===== src/rtl/vga_sync_gen.sv =====
// 640x480@60 VGA timing generator: pixel/line counters, syncs, active-video flag, line/frame pulses.
// Latency: all outputs registered; syncs and video_on decoded from next-state counts, so they align with hc/vc.
// Backpressure: none; state advances only on clk edges with pix_en=1 and holds otherwise.
module vga_sync_gen #(
    parameter int H_ACTIVE = 640,
    parameter int H_FP     = 16,
    parameter int H_SYNC   = 96,
    parameter int H_BP     = 48,
    parameter int V_ACTIVE = 480,
    parameter int V_FP     = 10,
    parameter int V_SYNC   = 2,
    parameter int V_BP     = 33,
    parameter bit SYNC_POL = 1'b0
) (
    input  logic       clk,
    input  logic       clr,
    input  logic       pix_en,
    output logic [9:0] hc,
    output logic [9:0] vc,
    output logic       hsync,
    output logic       vsync,
    output logic       video_on,
    output logic       line_start,
    output logic       frame_start
);

    localparam int H_TOTAL = H_ACTIVE + H_FP + H_SYNC + H_BP;
    localparam int V_TOTAL = V_ACTIVE + V_FP + V_SYNC + V_BP;

    localparam logic [9:0] H_LAST   = 10'(H_TOTAL - 1);
    localparam logic [9:0] V_LAST   = 10'(V_TOTAL - 1);
    localparam logic [9:0] H_ACT    = 10'(H_ACTIVE);
    localparam logic [9:0] V_ACT    = 10'(V_ACTIVE);
    localparam logic [9:0] HS_FIRST = 10'(H_ACTIVE + H_FP);
    localparam logic [9:0] HS_LAST  = 10'(H_ACTIVE + H_FP + H_SYNC - 1);
    localparam logic [9:0] VS_FIRST = 10'(V_ACTIVE + V_FP);
    localparam logic [9:0] VS_LAST  = 10'(V_ACTIVE + V_FP + V_SYNC - 1);

    logic [9:0] hc_q, hc_d;
    logic [9:0] vc_q, vc_d;
    logic       hsync_q, hsync_d;
    logic       vsync_q, vsync_d;
    logic       video_on_q, video_on_d;
    logic       line_start_q, line_start_d;
    logic       frame_start_q, frame_start_d;

    always_comb begin
        hc_d          = hc_q;
        vc_d          = vc_q;
        line_start_d  = 1'b0;
        frame_start_d = 1'b0;

        if (pix_en) begin
            if (hc_q == H_LAST) begin
                hc_d         = '0;
                line_start_d = 1'b1;
                if (vc_q == V_LAST) begin
                    vc_d          = '0;
                    frame_start_d = 1'b1;
                end else begin
                    vc_d = vc_q + 10'd1;
                end
            end else begin
                hc_d = hc_q + 10'd1;
            end
        end

        // Decoding the next counts keeps the syncs aligned with the hc/vc they are presented with.
        hsync_d    = (hc_d >= HS_FIRST && hc_d <= HS_LAST) ? SYNC_POL : ~SYNC_POL;
        vsync_d    = (vc_d >= VS_FIRST && vc_d <= VS_LAST) ? SYNC_POL : ~SYNC_POL;
        video_on_d = (hc_d < H_ACT) && (vc_d < V_ACT);
    end

    always_ff @(posedge clk or posedge clr) begin
        if (clr) begin
            hc_q          <= '0;
            vc_q          <= '0;
            hsync_q       <= ~SYNC_POL;
            vsync_q       <= ~SYNC_POL;
            video_on_q    <= 1'b1;
            line_start_q  <= 1'b0;
            frame_start_q <= 1'b0;
        end else begin
            hc_q          <= hc_d;
            vc_q          <= vc_d;
            hsync_q       <= hsync_d;
            vsync_q       <= vsync_d;
            video_on_q    <= video_on_d;
            line_start_q  <= line_start_d;
            frame_start_q <= frame_start_d;
        end
    end

    assign hc          = hc_q;
    assign vc          = vc_q;
    assign hsync       = hsync_q;
    assign vsync       = vsync_q;
    assign video_on    = video_on_q;
    assign line_start  = line_start_q;
    assign frame_start = frame_start_q;

endmodule


===== config.mk =====
export PLATFORM = ihp-sg13g2
export DESIGN_NAME = vga_sync_gen
export DESIGN_NICKNAME = d
export VERILOG_FILES = /design/src/rtl/vga_sync_gen.sv
export SDC_FILE = /design/constraint.sdc
export NUM_CORES = 1
export LEC_CHECK = 0
export BUFFER_PORTS_ARGS = -buffer_cell sg13g2_buf_1
export CORE_MARGIN = 17
export CORE_UTILIZATION = 55
export CTS_CLUSTER_SIZE = 4
export DETAILED_ROUTE_END_ITERATION = 16
export GPL_TIMING_DRIVEN = 0
export PLACE_DENSITY = 0.81
export SETUP_SLACK_MARGIN = 0.02
export SLEW_MARGIN = 20
export SYNTH_ARGS = -nofsm -noshare
export SYNTH_HDL_FRONTEND = slang
export SYNTH_SLANG_ARGS = --single-unit

===== constraint.sdc =====
create_clock -name clk -period 1.7 [get_ports clk]
set_input_delay 0.34 -clock clk [delete_from_list [all_inputs] [get_ports clk]]
set_output_delay 0.34 -clock clk [all_outputs]
set_load 0.01 [all_outputs]

# After elaboration in Yosys (flattened, before gate mapping)
# Index checks and enable logic that the tools add are counted.
op_classes:
  n_addsub: 2
  order_cmp: 6
  eq_ne: 2
  n_mux: 12
  n_reduce_logical: 3
ops:
  columns: ["operator", "n"]
  rows:
  - ["$mux W10", 5]
  - ["$add A10 B1 Y10 const B", 2]
  - ["$eq A10 B10 Y1 const B", 2]
  - ["$ge A10 B10 Y1 const B", 1]
  - ["$ge A10 B9 Y1 const B", 1]
  - ["$le A10 B10 Y1 const B", 1]
  - ["$le A10 B9 Y1 const B", 1]
  - ["$lt A10 B10 Y1 const B", 1]
  - ["$lt A10 B9 Y1 const B", 1]
  - ["$mux W1", 7]
  - ["$logic_and A1 B1 Y1", 3]
word_totals:
  regBits: 25
  inputBits: 3
  output_inout_bits: 25

# Depth between registers and ports, before layout
# Gate-level depths: netlist (run 1).
depth:
  ltp_word: 7
  mapped_depth: 7

# Worst setup path before layout (run 1)
# OpenSTA, ideal clock, no wires.
synth_path:
  path_type: "in2reg"
  start: "input port pix_en"
  end: "register video_on_q, in the netlist video_on"
  setup_time_ns: 0.121
  t_arrival_ns: 1.166
  setup_slack_ns: 0.412
  cell_stages: 7
  cell_sequence: "and4_1 > buf_8 > and3_1 > buf_8 > and4_2 > nor4_2 > or3_1"
synth_via:
  elab_chain_cells: 3
  elab_cells_between_ends: 5
  cone_classes: "order compare (2); mux (2); reduce/logical (1)"
synth_lines:
  columns: ["element", "line", "text"]
  rows:
  - ["start, declared", "17", "input logic pix_en,"]
  - ["$mux W10", "53", "if (pix_en) begin"]
  - ["named net vc_d[9]", "40", "logic [9:0] vc_q, vc_d;"]
  - ["$lt A10 B9 Y1", "71", "video_on_d = (hc_d < H_ACT) && (vc_d < V_ACT);"]
  - ["$logic_and A1 B1 Y1", "71", null]
  - ["end signal, assigned", "88", "video_on_q <= video_on_d;"]
  - ["end, declared", "43", "logic video_on_q, video_on_d;"]
# The timed path passes the listed nets, and every way through them passes these cells.

# Final worst setup path (run 1)
layout_path:
  start: "register hc_q[0], in the netlist hc[0]"
  end: "register video_on_q, in the netlist video_on"
layout_via:
  elab_chain_cells: 5
  elab_cells_between_ends: 9
  cone_classes: "add/sub (1); order compare (2); eq/ne (1); mux (4); reduce/logical (1)"
layout_lines:
  columns: ["element", "line", "text"]
  rows:
  - ["start, declared", "39", "logic [9:0] hc_q, hc_d;"]
  - ["start signal, assigned", "76", "hc_q <= '0;"]
  - ["start signal, assigned", "84", "hc_q <= hc_d;"]
  - ["$eq A10 B10 Y1", "54", "if (hc_q == H_LAST) begin"]
  - ["$mux W10", "54", null]
  - ["$mux W10", "53", null]
  - ["named net vc_d[9]", "40", null]
  - ["$lt A10 B9 Y1", "71", null]
  - ["$logic_and A1 B1 Y1", "71", null]
# The timed path passes the listed nets, and every way through them passes these cells.

==> flow_metrics.py, run 1 <==
metrics = {
    "pwr": {
        "swShare_pct": 22.0,
        "cellPowerDensity_mw_per_mm2": 500,
        "power.static_leakage_nw": 87.9,
        "seq_power_share_pct": 70.5,
        "share_clk_of_total_power_pct": 13.2,
        "proportion_of_power_drawn_by_combinational_gates_pct": 16.3,
        "total_switching_power_mw": 0.298,
        "power.ir.vdd_worst_mv": 4.59,
        "cell_internal_pwr_mw": 1.06,
    },
    "detailed_routing": {
        "metal3_length_mm": 1.68,
        "metal4_length_um": 215,
        "dr.pass1.iters": 4,
        "drc": 0,
        "ant_nets": 0,
        "drc_marker_count_from_the_first_detailed_route_iteration": 122,
        "vias_per_cell": 6.31,
        "totalWireLength_mm": 4.11,
        "detailroute.via_count": 1117,
        "route.layer.metal2.wl_mm": 2.22,
        "per_cell_routed_wire_length_um": 23.2,
    },
    "floorplanning": {
        "standard_cell_row_count": 16,
        "io-pin-count": 28,
        "tap-cell-count": 0,
        "dieArea_mm2": 0.00994,
        "design.core.area_mm2": 0.00395,
        "die_height_um": 99.7,
        "die_width_um": 99.7,
        "floorplan.initialDensity_pct": 60.2,
    },
    "critical_path": {
        "startpoint_type": "register",
        "worstSetupEndpointType": "register",
        "worstPathArrival_ns": 1.57,
        "worstReg2RegStart": "hc[0]",
        "r2r_setup_slack_ns": 0.21,
        "critical_path.startpoint": "hc[0]",
        "cp_cell_sequence": "and4_1 -> buf_8 -> and3_1 -> buf_8 -> buf_1 -> and4_2 -> nor4_2 -> or3_1",
        "cp_common_cell": "sg13g2_buf_8",
        "reg2reg_depth": 8,
        "timing.critical_path.slowest_stage_cell": "sg13g2_and4_2",
        "crit_path_max_incr_delay_ns": 0.26,
        "worstReg2RegEnd": "video_on",
        "worstSetupEndpoint": "video_on",
        "timing.critical_path.required_ns": 1.79,
        "timing_worst_setup_path_type": "register to register",
        "critPathMaxFanout": 8,
    },
    "global_route": {
        "grt_max_degree": 9,
        "grt_pass1_wl_mm": 7.03,
        "gr-usage-all-layers_pct": 6.56,
        "first_global_vias": 1120,
        "grt.overflow.total": 0,
        "initial_antenna_violation_count": 0,
    },
    "timing": {
        "maxSlewHeadroom_pct": 91.5,
        "ratio_of_final_minimum_period_to_clock_period_pct": 87.5,
        "setup_tns_ns": 0,
        "drv_fanout": 0,
        "whs_ns": 0.303,
        "transition_at_the_pin_with_the_smallest_max_transition_slack_ns": 0.213,
        "clock_skew_ns": 0.0106,
        "timing.fmax_mhz": 673,
        "final_period_minus_worst_setup_slack_ns": 1.49,
        "final-max-slew-violation-count": 0,
        "hold_viol_final": 0,
        "unrepaired_setup_endpoints_after_global_routing": "false",
        "setup_viol": 0,
    },
    "synthesis": {
        "netlist-cell-type-count": 29,
        "avgSynthCellArea_um2": 18.1,
        "synthesized_area_fraction_occupied_by_ao_oa_aoi_and_oai_cells_pct": 7.10,
        "ys.flop_type": "sg13g2_dfrbpq_1",
        "combinational_family_with_the_most_area_after_synthesis": "simple AND/OR/NAND/NOR gates",
        "yosys_warnings": 1,
        "register_bit_count_reported_by_yosys": 25,
        "synth_simple_gate_area_share_pct": 26.7,
        "synth_nets": 134,
        "mux_cell_area_share_after_synthesis_pct": 0.764,
        "synth-xor-area-share_pct": 9.17,
        "syn-cell-area_mm2": 0.00238,
        "synthesized_netlist_cell_count": 131,
        "yosysSeqAreaShare_pct": 51.6,
    },
    "finish": {
        "multi_input_comb_area_mm2": 0.00104,
        "mostFrequentLayoutCell": "sg13g2_buf_1",
        "layout-area-overhead-vs-synth_pct": 14.2,
        "layout-drive-gt1-share_pct": 8.47,
        "register_area_mm2": 0.00122,
        "fillerInstances": 199,
        "layout.cells.most_common_list": "sg13g2_buf_1, sg13g2_dfrbpq_1, sg13g2_inv_1, sg13g2_xnor2_1, sg13g2_nor2_1",
        "fin_nets": 179,
        "antennaDiodeCount": 0,
    },
    "place": {
        "port-buffer-count": 27,
        "globalplace.congestion": 0.508,
        "hpwl_mm": 3.24,
    },
    "worst_hold_path": {
        "hold_path.class": "register to register",
    },
    "flow_run": {
        "maxCapViolations": 0,
    },
    "clocking": {
        "clock_tree.root_cell": "sg13g2_buf_2",
        "setup_fix_bufs_post_cts": 0,
        "cts.htree.levels": 2,
        "worst_setup_hold_path_clk_slew_ns": 0.07,
        "tritoncts": "done",
        "cts_buffer_depth": 2,
        "clock_buffer_count_from_cts": 5,
        "post_cts_resized": 0,
        "cts_num_sinks": 25,
        "postCtsHoldBufs": 0,
        "clk-insertion-delay-late_ns": 0.20,
    },
    "outcome": {
        "status": "finished clean",
    },
}
[worst min-delay path by stage]
stage / startpoint / slack (ns) / endpoint / depth (start not counted)
global route: pix_en / 0.29 / hc[0] / 2
CTS: hc[2] / 0.31 / hc[2] / 1
finish: hc[2] / 0.30 / hc[2] / 1
floorplan: hc[2] / 0.29 / hc[2] / 1
detailed placement: hc[2] / 0.29 / hc[2] / 1
global placement: hc[2] / 0.28 / hc[2] / 1
[final cells by class]
class / count / share of cell area (%)
Buffer: 4 / 2.34
Clock buffer: 5 / 1.67
Clock inverter: 3 / 0.602
Inverter: 9 / 1.81
Multi-Input combinational cell: 93 / 38.3
Sequential cell: 25 / 45.2
Timing Repair Buffer: 38 / 10.2
[state kept, by name (all words and copies together), names as in the netlist]
register and count:
video_on 1, vsync 1, line_start 1, frame_start 1
hc 10, vc 10, hsync 1
[logic make-up after synthesis]
kind of cell / after synthesis
multiplexers: 1
AND/OR/NAND/NOR: 61
AO/OA/AOI/OAI: 16
buffers and inverters: 13
flip-flops: 25
XOR/XNOR: 15
[through the flow]
step	cell area (um^2)	worst slack, ns	power [mW]	utilization, %	cells
CTS	2710	0.216	1.37	68.7	177
global placement	2570	0.233	1.17	65.1	158
floorplan	2380	0.412	1.10	-	131
finish	2710	0.213	1.36	68.7	177
detailed placement	2650	0.0550	1.19	67.1	169
global route	2710	0.141	1.42	68.7	177
[cells in the mapped netlist, drive strengths merged (3+ instances only)]
master	count	area (um^2)
nor2	12	90.7
nand2	8	61.7
o21ai	5	45.4
a221oi	3	43.5
dfrbpq	25	1220
inv	9	49.0
xnor2	11	160
xor2	4	58.1
and2	6	54.4
nand3	6	54.4
and4	3	45.4
nor3	5	45.4
nand4	6	65.3
a21oi	6	54.4
and3	3	38.1
nor4	6	109
buf	4	63.5
[layer usage]
| layer | track usage (%) | up-vias |
|---|---|---|
| Metal5 | 0 | - |
| Metal4 | 0.351 | 2 |
| Metal3 | 9.08 | 49 |
| Metal2 | 18.0 | 491 |
| Metal1 | - | 575 |
[critical path: cells and delay by family, from the launching register on]
family | cells | cell delay, ns
flip-flops | 1 | 0.25
AND/OR/NAND/NOR | 5 | 0.81
buffers and inverters | 3 | 0.32
[power by group through the flow]
stage          clock, mW  combinational [mW]  sequential (mW)
2_1_floorplan          0               0.112            0.989
3_3_place_gp           0               0.188            0.983
3_5_place_dp           0               0.221            0.973
5_1_grt            0.210               0.248            0.962
4_1_cts            0.187               0.222            0.956
6_report           0.179               0.221            0.956
(Power assumes the default switching activity.)
==> run 2, diff against run 1 <==
BUFFER_PORTS_ARGS = unset   (was -buffer_cell sg13g2_buf_1)
CORE_UTILIZATION = 60   (was 55)
DONT_BUFFER_PORTS = 1   (was unset)
PLACE_DENSITY = 0.79   (was 0.81)
==> run 2 against run 1 <==
Compared with the run above: combinational power shrank 36%; clock-buffer cell count is the same; first-iteration DRC count shrank 38%; sequential share of layout area grew 3.9 points; non-clock buffer count shrank 30; global-route usage is essentially flat.
==> flow_metrics.py, run 2 (same netlist as run 1, synthesis figures left out) <==
metrics = {
    "timing": {
        "maxSlewHeadroom_pct": 90.8,
        "hold_viol_final": 0,
        "final_period_minus_worst_setup_slack_ns": 1.50,
        "final-max-slew-violation-count": 0,
        "clock_skew_ns": 0.00994,
        "ratio_of_final_minimum_period_to_clock_period_pct": 88.3,
        "transition_at_the_pin_with_the_smallest_max_transition_slack_ns": 0.232,
        "setup_tns_ns": 0,
        "timing.fmax_mhz": 666,
        "drv_fanout": 0,
        "unrepaired_setup_endpoints_after_global_routing": "false",
        "setup_viol": 0,
    },
    "detailed_routing": {
        "vias_per_cell": 6.78,
        "metal3_length_mm": 1.77,
        "per_cell_routed_wire_length_um": 26.6,
        "drc_marker_count_from_the_first_detailed_route_iteration": 76,
        "detailroute.via_count": 997,
        "totalWireLength_mm": 3.91,
        "ant_nets": 0,
        "drc": 0,
        "route.layer.metal2.wl_mm": 1.94,
        "dr.pass1.iters": 4,
        "metal4_length_um": 207,
    },
    "critical_path": {
        "cp_cell_sequence": "and4_1 -> buf_8 -> and3_1 -> buf_8 -> buf_1 -> and4_2 -> nor4_2 -> or3_1",
        "timing.critical_path.slowest_stage_cell": "sg13g2_dfrbpq_1",
        "r2r_setup_slack_ns": 0.20,
        "reg2reg_depth": 8,
        "cp_top_delay_family": "simple AND/OR/NAND/NOR gates",
        "critical_path_buffers_and_inverters": 3,
        "critical_path_depth": 8,
        "worstSetupEndpointType": "register",
        "startpoint_type": "register",
        "timing.critical_path.required_ns": 1.79,
        "worstPathArrival_ns": 1.59,
        "cp_common_cell": "sg13g2_buf_8",
        "crit_path_max_incr_delay_ns": 0.27,
        "timing_worst_setup_path_type": "register to register",
        "critPathMaxFanout": 8,
    },
    "clocking": {
        "tritoncts": "done",
        "clock_buffer_count_from_cts": 5,
        "postCtsHoldBufs": 0,
        "cts.htree.levels": 2,
        "post_cts_resized": 0,
        "cts_num_sinks": 25,
        "worst_setup_hold_path_clk_slew_ns": 0.07,
        "cts_buffer_depth": 2,
        "setup_fix_bufs_post_cts": 0,
        "clk-insertion-delay-late_ns": 0.20,
        "clock_tree.root_cell": "sg13g2_buf_2",
    },
    "global_route": {
        "gr-usage-all-layers_pct": 6.52,
        "grt_pass1_wl_mm": 6.64,
        "grt.overflow.total": 0,
        "first_global_vias": 1028,
        "grt_max_degree": 10,
        "initial_antenna_violation_count": 0,
    },
    "floorplanning": {
        "design.core.area_mm2": 0.00377,
        "standard_cell_row_count": 16,
        "io-pin-count": 28,
        "tap-cell-count": 0,
        "floorplan.initialDensity_pct": 62.9,
        "die_height_um": 96.9,
        "dieArea_mm2": 0.00939,
        "die_width_um": 96.9,
    },
    "finish": {
        "layout-area-overhead-vs-synth_pct": 5.04,
        "layout.cells.most_common_list": "sg13g2_dfrbpq_1, sg13g2_inv_1, sg13g2_xnor2_1, sg13g2_nor2_1, sg13g2_buf_1",
        "layout-drive-gt1-share_pct": 10.2,
        "fin_nets": 149,
        "fillerInstances": 194,
        "mostFrequentLayoutCell": "sg13g2_dfrbpq_1",
        "antennaDiodeCount": 0,
        "fin_cells": 147,
    },
    "pwr": {
        "power.ir.vdd_worst_mv": 3.54,
        "cellPowerDensity_mw_per_mm2": 532,
        "power.static_leakage_nw": 89.3,
    },
    "place": {
        "port-buffer-count": 0,
        "globalplace.congestion": 0.511,
        "dpl.cell_count": 139,
        "hpwl_mm": 3.08,
    },
    "flow_run": {
        "maxCapViolations": 0,
    },
    "worst_hold_path": {
        "hold_path.class": "primary input to register",
        "hold-path-cell-count": 1,
    },
    "outcome": {
        "status": "finished clean",
    },
}
## run 2: cell types whose count changed in the layout (fill, tap and decap cells not counted)
cell,delta
sg13g2_buf_1,-30
## run 2: metrics by stage
step / power (mW) / setup slack, ns / hold slack (ns) / instance area [um^2] / utilization, %
2_1_floorplan: 1.10 / 0.412 / 0.294 / 2380 / -
3_3_place_gp: 1.14 / 0.339 / 0.317 / 2380 / 62.9
3_5_place_dp: 1.16 / 0.175 / 0.322 / 2430 / 64.5
4_1_cts: 1.33 / 0.174 / 0.197 / 2490 / 66.1
5_1_grt: 1.38 / 0.0877 / 0.179 / 2490 / 66.1
6_report: 1.33 / 0.199 / 0.206 / 2490 / 66.1
## run 2: final timing paths
| path | from | end |
|---|---|---|
| max | hc[0] | video_on |
| min | pix_en | hc[0] |
| max reg2reg | hc[0] | video_on |
| min reg2reg | hc[2] | hc[2] |
| max in group asynchronous | clr | frame_start |
| min in group asynchronous | clr | hsync |
## run 2: layout make-up
type                            instances  area [um^2]  share of cell area [%]
Sequential cell                        25         1220                    49.1
Buffer                                  4         63.5                    2.55
Clock buffer                            5         45.4                    1.82
Inverter                                9         49.0                    1.96
Multi-Input combinational cell         93         1040                    41.6
Timing Repair Buffer                    8         58.1                    2.33
Clock inverter                          3         16.3                   0.655
## run 2: where the power goes
group	switching (mW)	total, mW	internal [mW]
clock network	0.120	0.184	0.0644
registers	0.105	1.00	0.897
logic	0.0731	0.141	0.0680
## run 2: routing by layer
layer	vias up	part of all wire (%)	global-route usage, %
Metal1	508	-	-
Metal2	453	50	16.6
Metal3	36	45	10.0
Metal4	0	5.3	0.373
Metal5	-	0	0
==> run 3, diff against run 2 <==
PLACE_DENSITY = unset   (was 0.79)
PLACE_DENSITY_LB_ADDON = 0.08   (was unset)
==> run 3 against run 2 <==
Compared with the run above: maximum frequency fell by 0.41%; via count fell by 0.30%; final cell count did not move; critical path depth did not move; clock-buffer cell count did not move; total power fell by 0.30%; worst hold slack improved by 0.0046 ns; die area did not move; global-route usage barely moved; routed wire length barely moved; first-iteration DRC count rose by 14%; clock skew rose by 0.0030 ns.
==> flow_metrics.py, run 3 (same netlist as run 1, synthesis figures left out) <==
metrics = {
    "outcome": {
        "status": "finished clean",
    },
    "place": {
        "hpwl_mm": 3.02,
        "globalplace.congestion": 0.473,
        "dpl.cell_count": 139,
        "port-buffer-count": 0,
        "cell_area_reported_after_detailed_placement_mm2": 0.00243,
    },
    "detailed_routing": {
        "totalWireLength_mm": 3.91,
        "route.layer.metal2.wl_mm": 2.14,
        "ant_nets": 0,
        "drc": 0,
        "metal3_length_mm": 1.68,
        "drc_marker_count_from_the_first_detailed_route_iteration": 87,
        "dr.pass1.iters": 4,
        "metal4_length_um": 81,
        "per_cell_routed_wire_length_um": 26.6,
        "detailroute.via_count": 994,
        "vias_per_cell": 6.76,
        "highest_layer": "Metal4",
    },
    "timing": {
        "timing.fmax_mhz": 663,
        "maxSlewHeadroom_pct": 90.7,
        "hold_viol_final": 0,
        "transition_at_the_pin_with_the_smallest_max_transition_slack_ns": 0.234,
        "clock_skew_ns": 0.0129,
        "whs_ns": 0.211,
        "ratio_of_final_minimum_period_to_clock_period_pct": 88.7,
        "final_period_minus_worst_setup_slack_ns": 1.51,
        "setup_tns_ns": 0,
        "unrepaired_setup_endpoints_after_global_routing": "false",
        "setup_viol": 0,
        "final-max-slew-violation-count": 0,
        "drv_fanout": 0,
    },
    "pwr": {
        "power.ir.vdd_worst_mv": 3.89,
        "proportion_of_power_drawn_by_combinational_gates_pct": 10.7,
        "seq_power_share_pct": 75.5,
        "power.static_leakage_nw": 92.9,
        "share_clk_of_total_power_pct": 13.8,
        "total_switching_power_mw": 0.294,
        "cellPowerDensity_mw_per_mm2": 530,
        "cell_internal_pwr_mw": 1.03,
        "post-layout-total-power_mw": 1.32,
        "swShare_pct": 22.2,
    },
    "critical_path": {
        "timing.critical_path.slowest_stage_cell": "sg13g2_dfrbpq_1",
        "cp_cell_sequence": "and4_1 -> buf_8 -> and3_1 -> buf_8 -> buf_1 -> and4_1 -> xnor2_1 -> nor4_2",
        "timing_worst_setup_path_type": "register to register",
        "timing.critical_path.required_ns": 1.76,
        "worstPathArrival_ns": 1.57,
        "critPathMaxFanout": 8,
        "worstSetupEndpointType": "register",
        "startpoint_type": "register",
        "crit_path_max_incr_delay_ns": 0.26,
    },
    "floorplanning": {
        "dieArea_mm2": 0.00939,
        "die_height_um": 96.9,
        "io-pin-count": 28,
        "standard_cell_row_count": 16,
        "tap-cell-count": 0,
        "die_width_um": 96.9,
        "floorplan.initialDensity_pct": 62.9,
        "design.core.area_mm2": 0.00377,
    },
    "finish": {
        "antennaDiodeCount": 0,
        "mostFrequentLayoutCell": "sg13g2_dfrbpq_1",
        "fin_cells": 147,
        "layout-area-overhead-vs-synth_pct": 5.04,
        "fillerInstances": 177,
        "layout-drive-gt1-share_pct": 10.2,
        "post-route-cell-area_mm2": 0.00249,
        "layout.cells.most_common_list": "sg13g2_dfrbpq_1, sg13g2_inv_1, sg13g2_xnor2_1, sg13g2_nor2_1, sg13g2_buf_1",
        "fin_nets": 149,
    },
    "clocking": {
        "postCtsHoldBufs": 0,
        "clk-insertion-delay-late_ns": 0.21,
        "cts_buffer_depth": 2,
        "worst_setup_hold_path_clk_slew_ns": 0.07,
        "tritoncts": "done",
        "setup_fix_bufs_post_cts": 0,
        "cts_num_sinks": 25,
        "cts.htree.levels": 2,
        "clock_buffer_count_from_cts": 5,
        "post_cts_resized": 0,
        "clock_tree.root_cell": "sg13g2_buf_2",
    },
    "flow_run": {
        "maxCapViolations": 0,
    },
    "global_route": {
        "grt_max_degree": 10,
        "initial_antenna_violation_count": 0,
        "grt_pass1_wl_mm": 6.74,
        "first_global_vias": 1009,
        "gr-usage-all-layers_pct": 6.53,
        "grt.overflow.total": 0,
    },
    "worst_hold_path": {
        "hold_path.class": "primary input to register",
    },
}
[run 3: cell counts in the layout (fill, tap and decap cells not counted)]
No cell type changed its count.
[run 3: power by group through the flow]
stage	clock, mW	sequential (mW)	combinational [mW]
final	0.182	0.999	0.142
after CTS	0.190	1.00	0.142
after global routing	0.212	1.01	0.160
after global placement	0	1.02	0.124
after floorplan	0	0.989	0.112
after detailed placement	0	1.02	0.141
[run 3: path summary, 6_finish.rpt]
path                              from  endpoint  slack [ns]  depth (start not counted)
worst max register to register   hc[1]     vsync        0.19                          8
worst min register to register   hc[2]     hc[2]        0.34                          1
max in group asynchronous          clr     vc[5]        0.93                          3
worst min-delay path            pix_en     hc[0]        0.21                          1
worst max-delay path             hc[1]     vsync        0.19                          8
min in group asynchronous          clr     vc[9]        0.47                          2
[run 3: worst max-delay path: cells and delay by family (launching register included)]
kind | cells | cell delay (ns)
xor gates and xnor gates | 1 | 0.10
buffers and inverters | 3 | 0.32
DFF | 1 | 0.26
and+or+nand+nor | 4 | 0.69
[run 3: metrics by stage]
step	worst slack [ns]	utilization (%)
finish	0.193	66.1
global route	0.110	66.1
CTS	0.185	66.1
detailed placement	0.169	64.5
global placement	0.336	62.9
floorplan	0.412	-
[run 3: area by class of cell]
class	count	area, um^2	share of cell area (%)
Multi-Input combinational cell	93	1040	41.6
Clock inverter	3	16.3	0.655
Clock buffer	5	45.4	1.82
Buffer	4	63.5	2.55
Timing Repair Buffer	8	58.1	2.33
Sequential cell	25	1220	49.1
Inverter	9	49.0	1.96
[run 3: per-layer routing]
| metal | vias to the layer above | global-route usage, % |
|---|---|---|
| Metal5 | - | 0 |
| Metal4 | 0 | 0 |
| Metal3 | 21 | 9.18 |
| Metal2 | 458 | 18.2 |
| Metal1 | 515 | - |
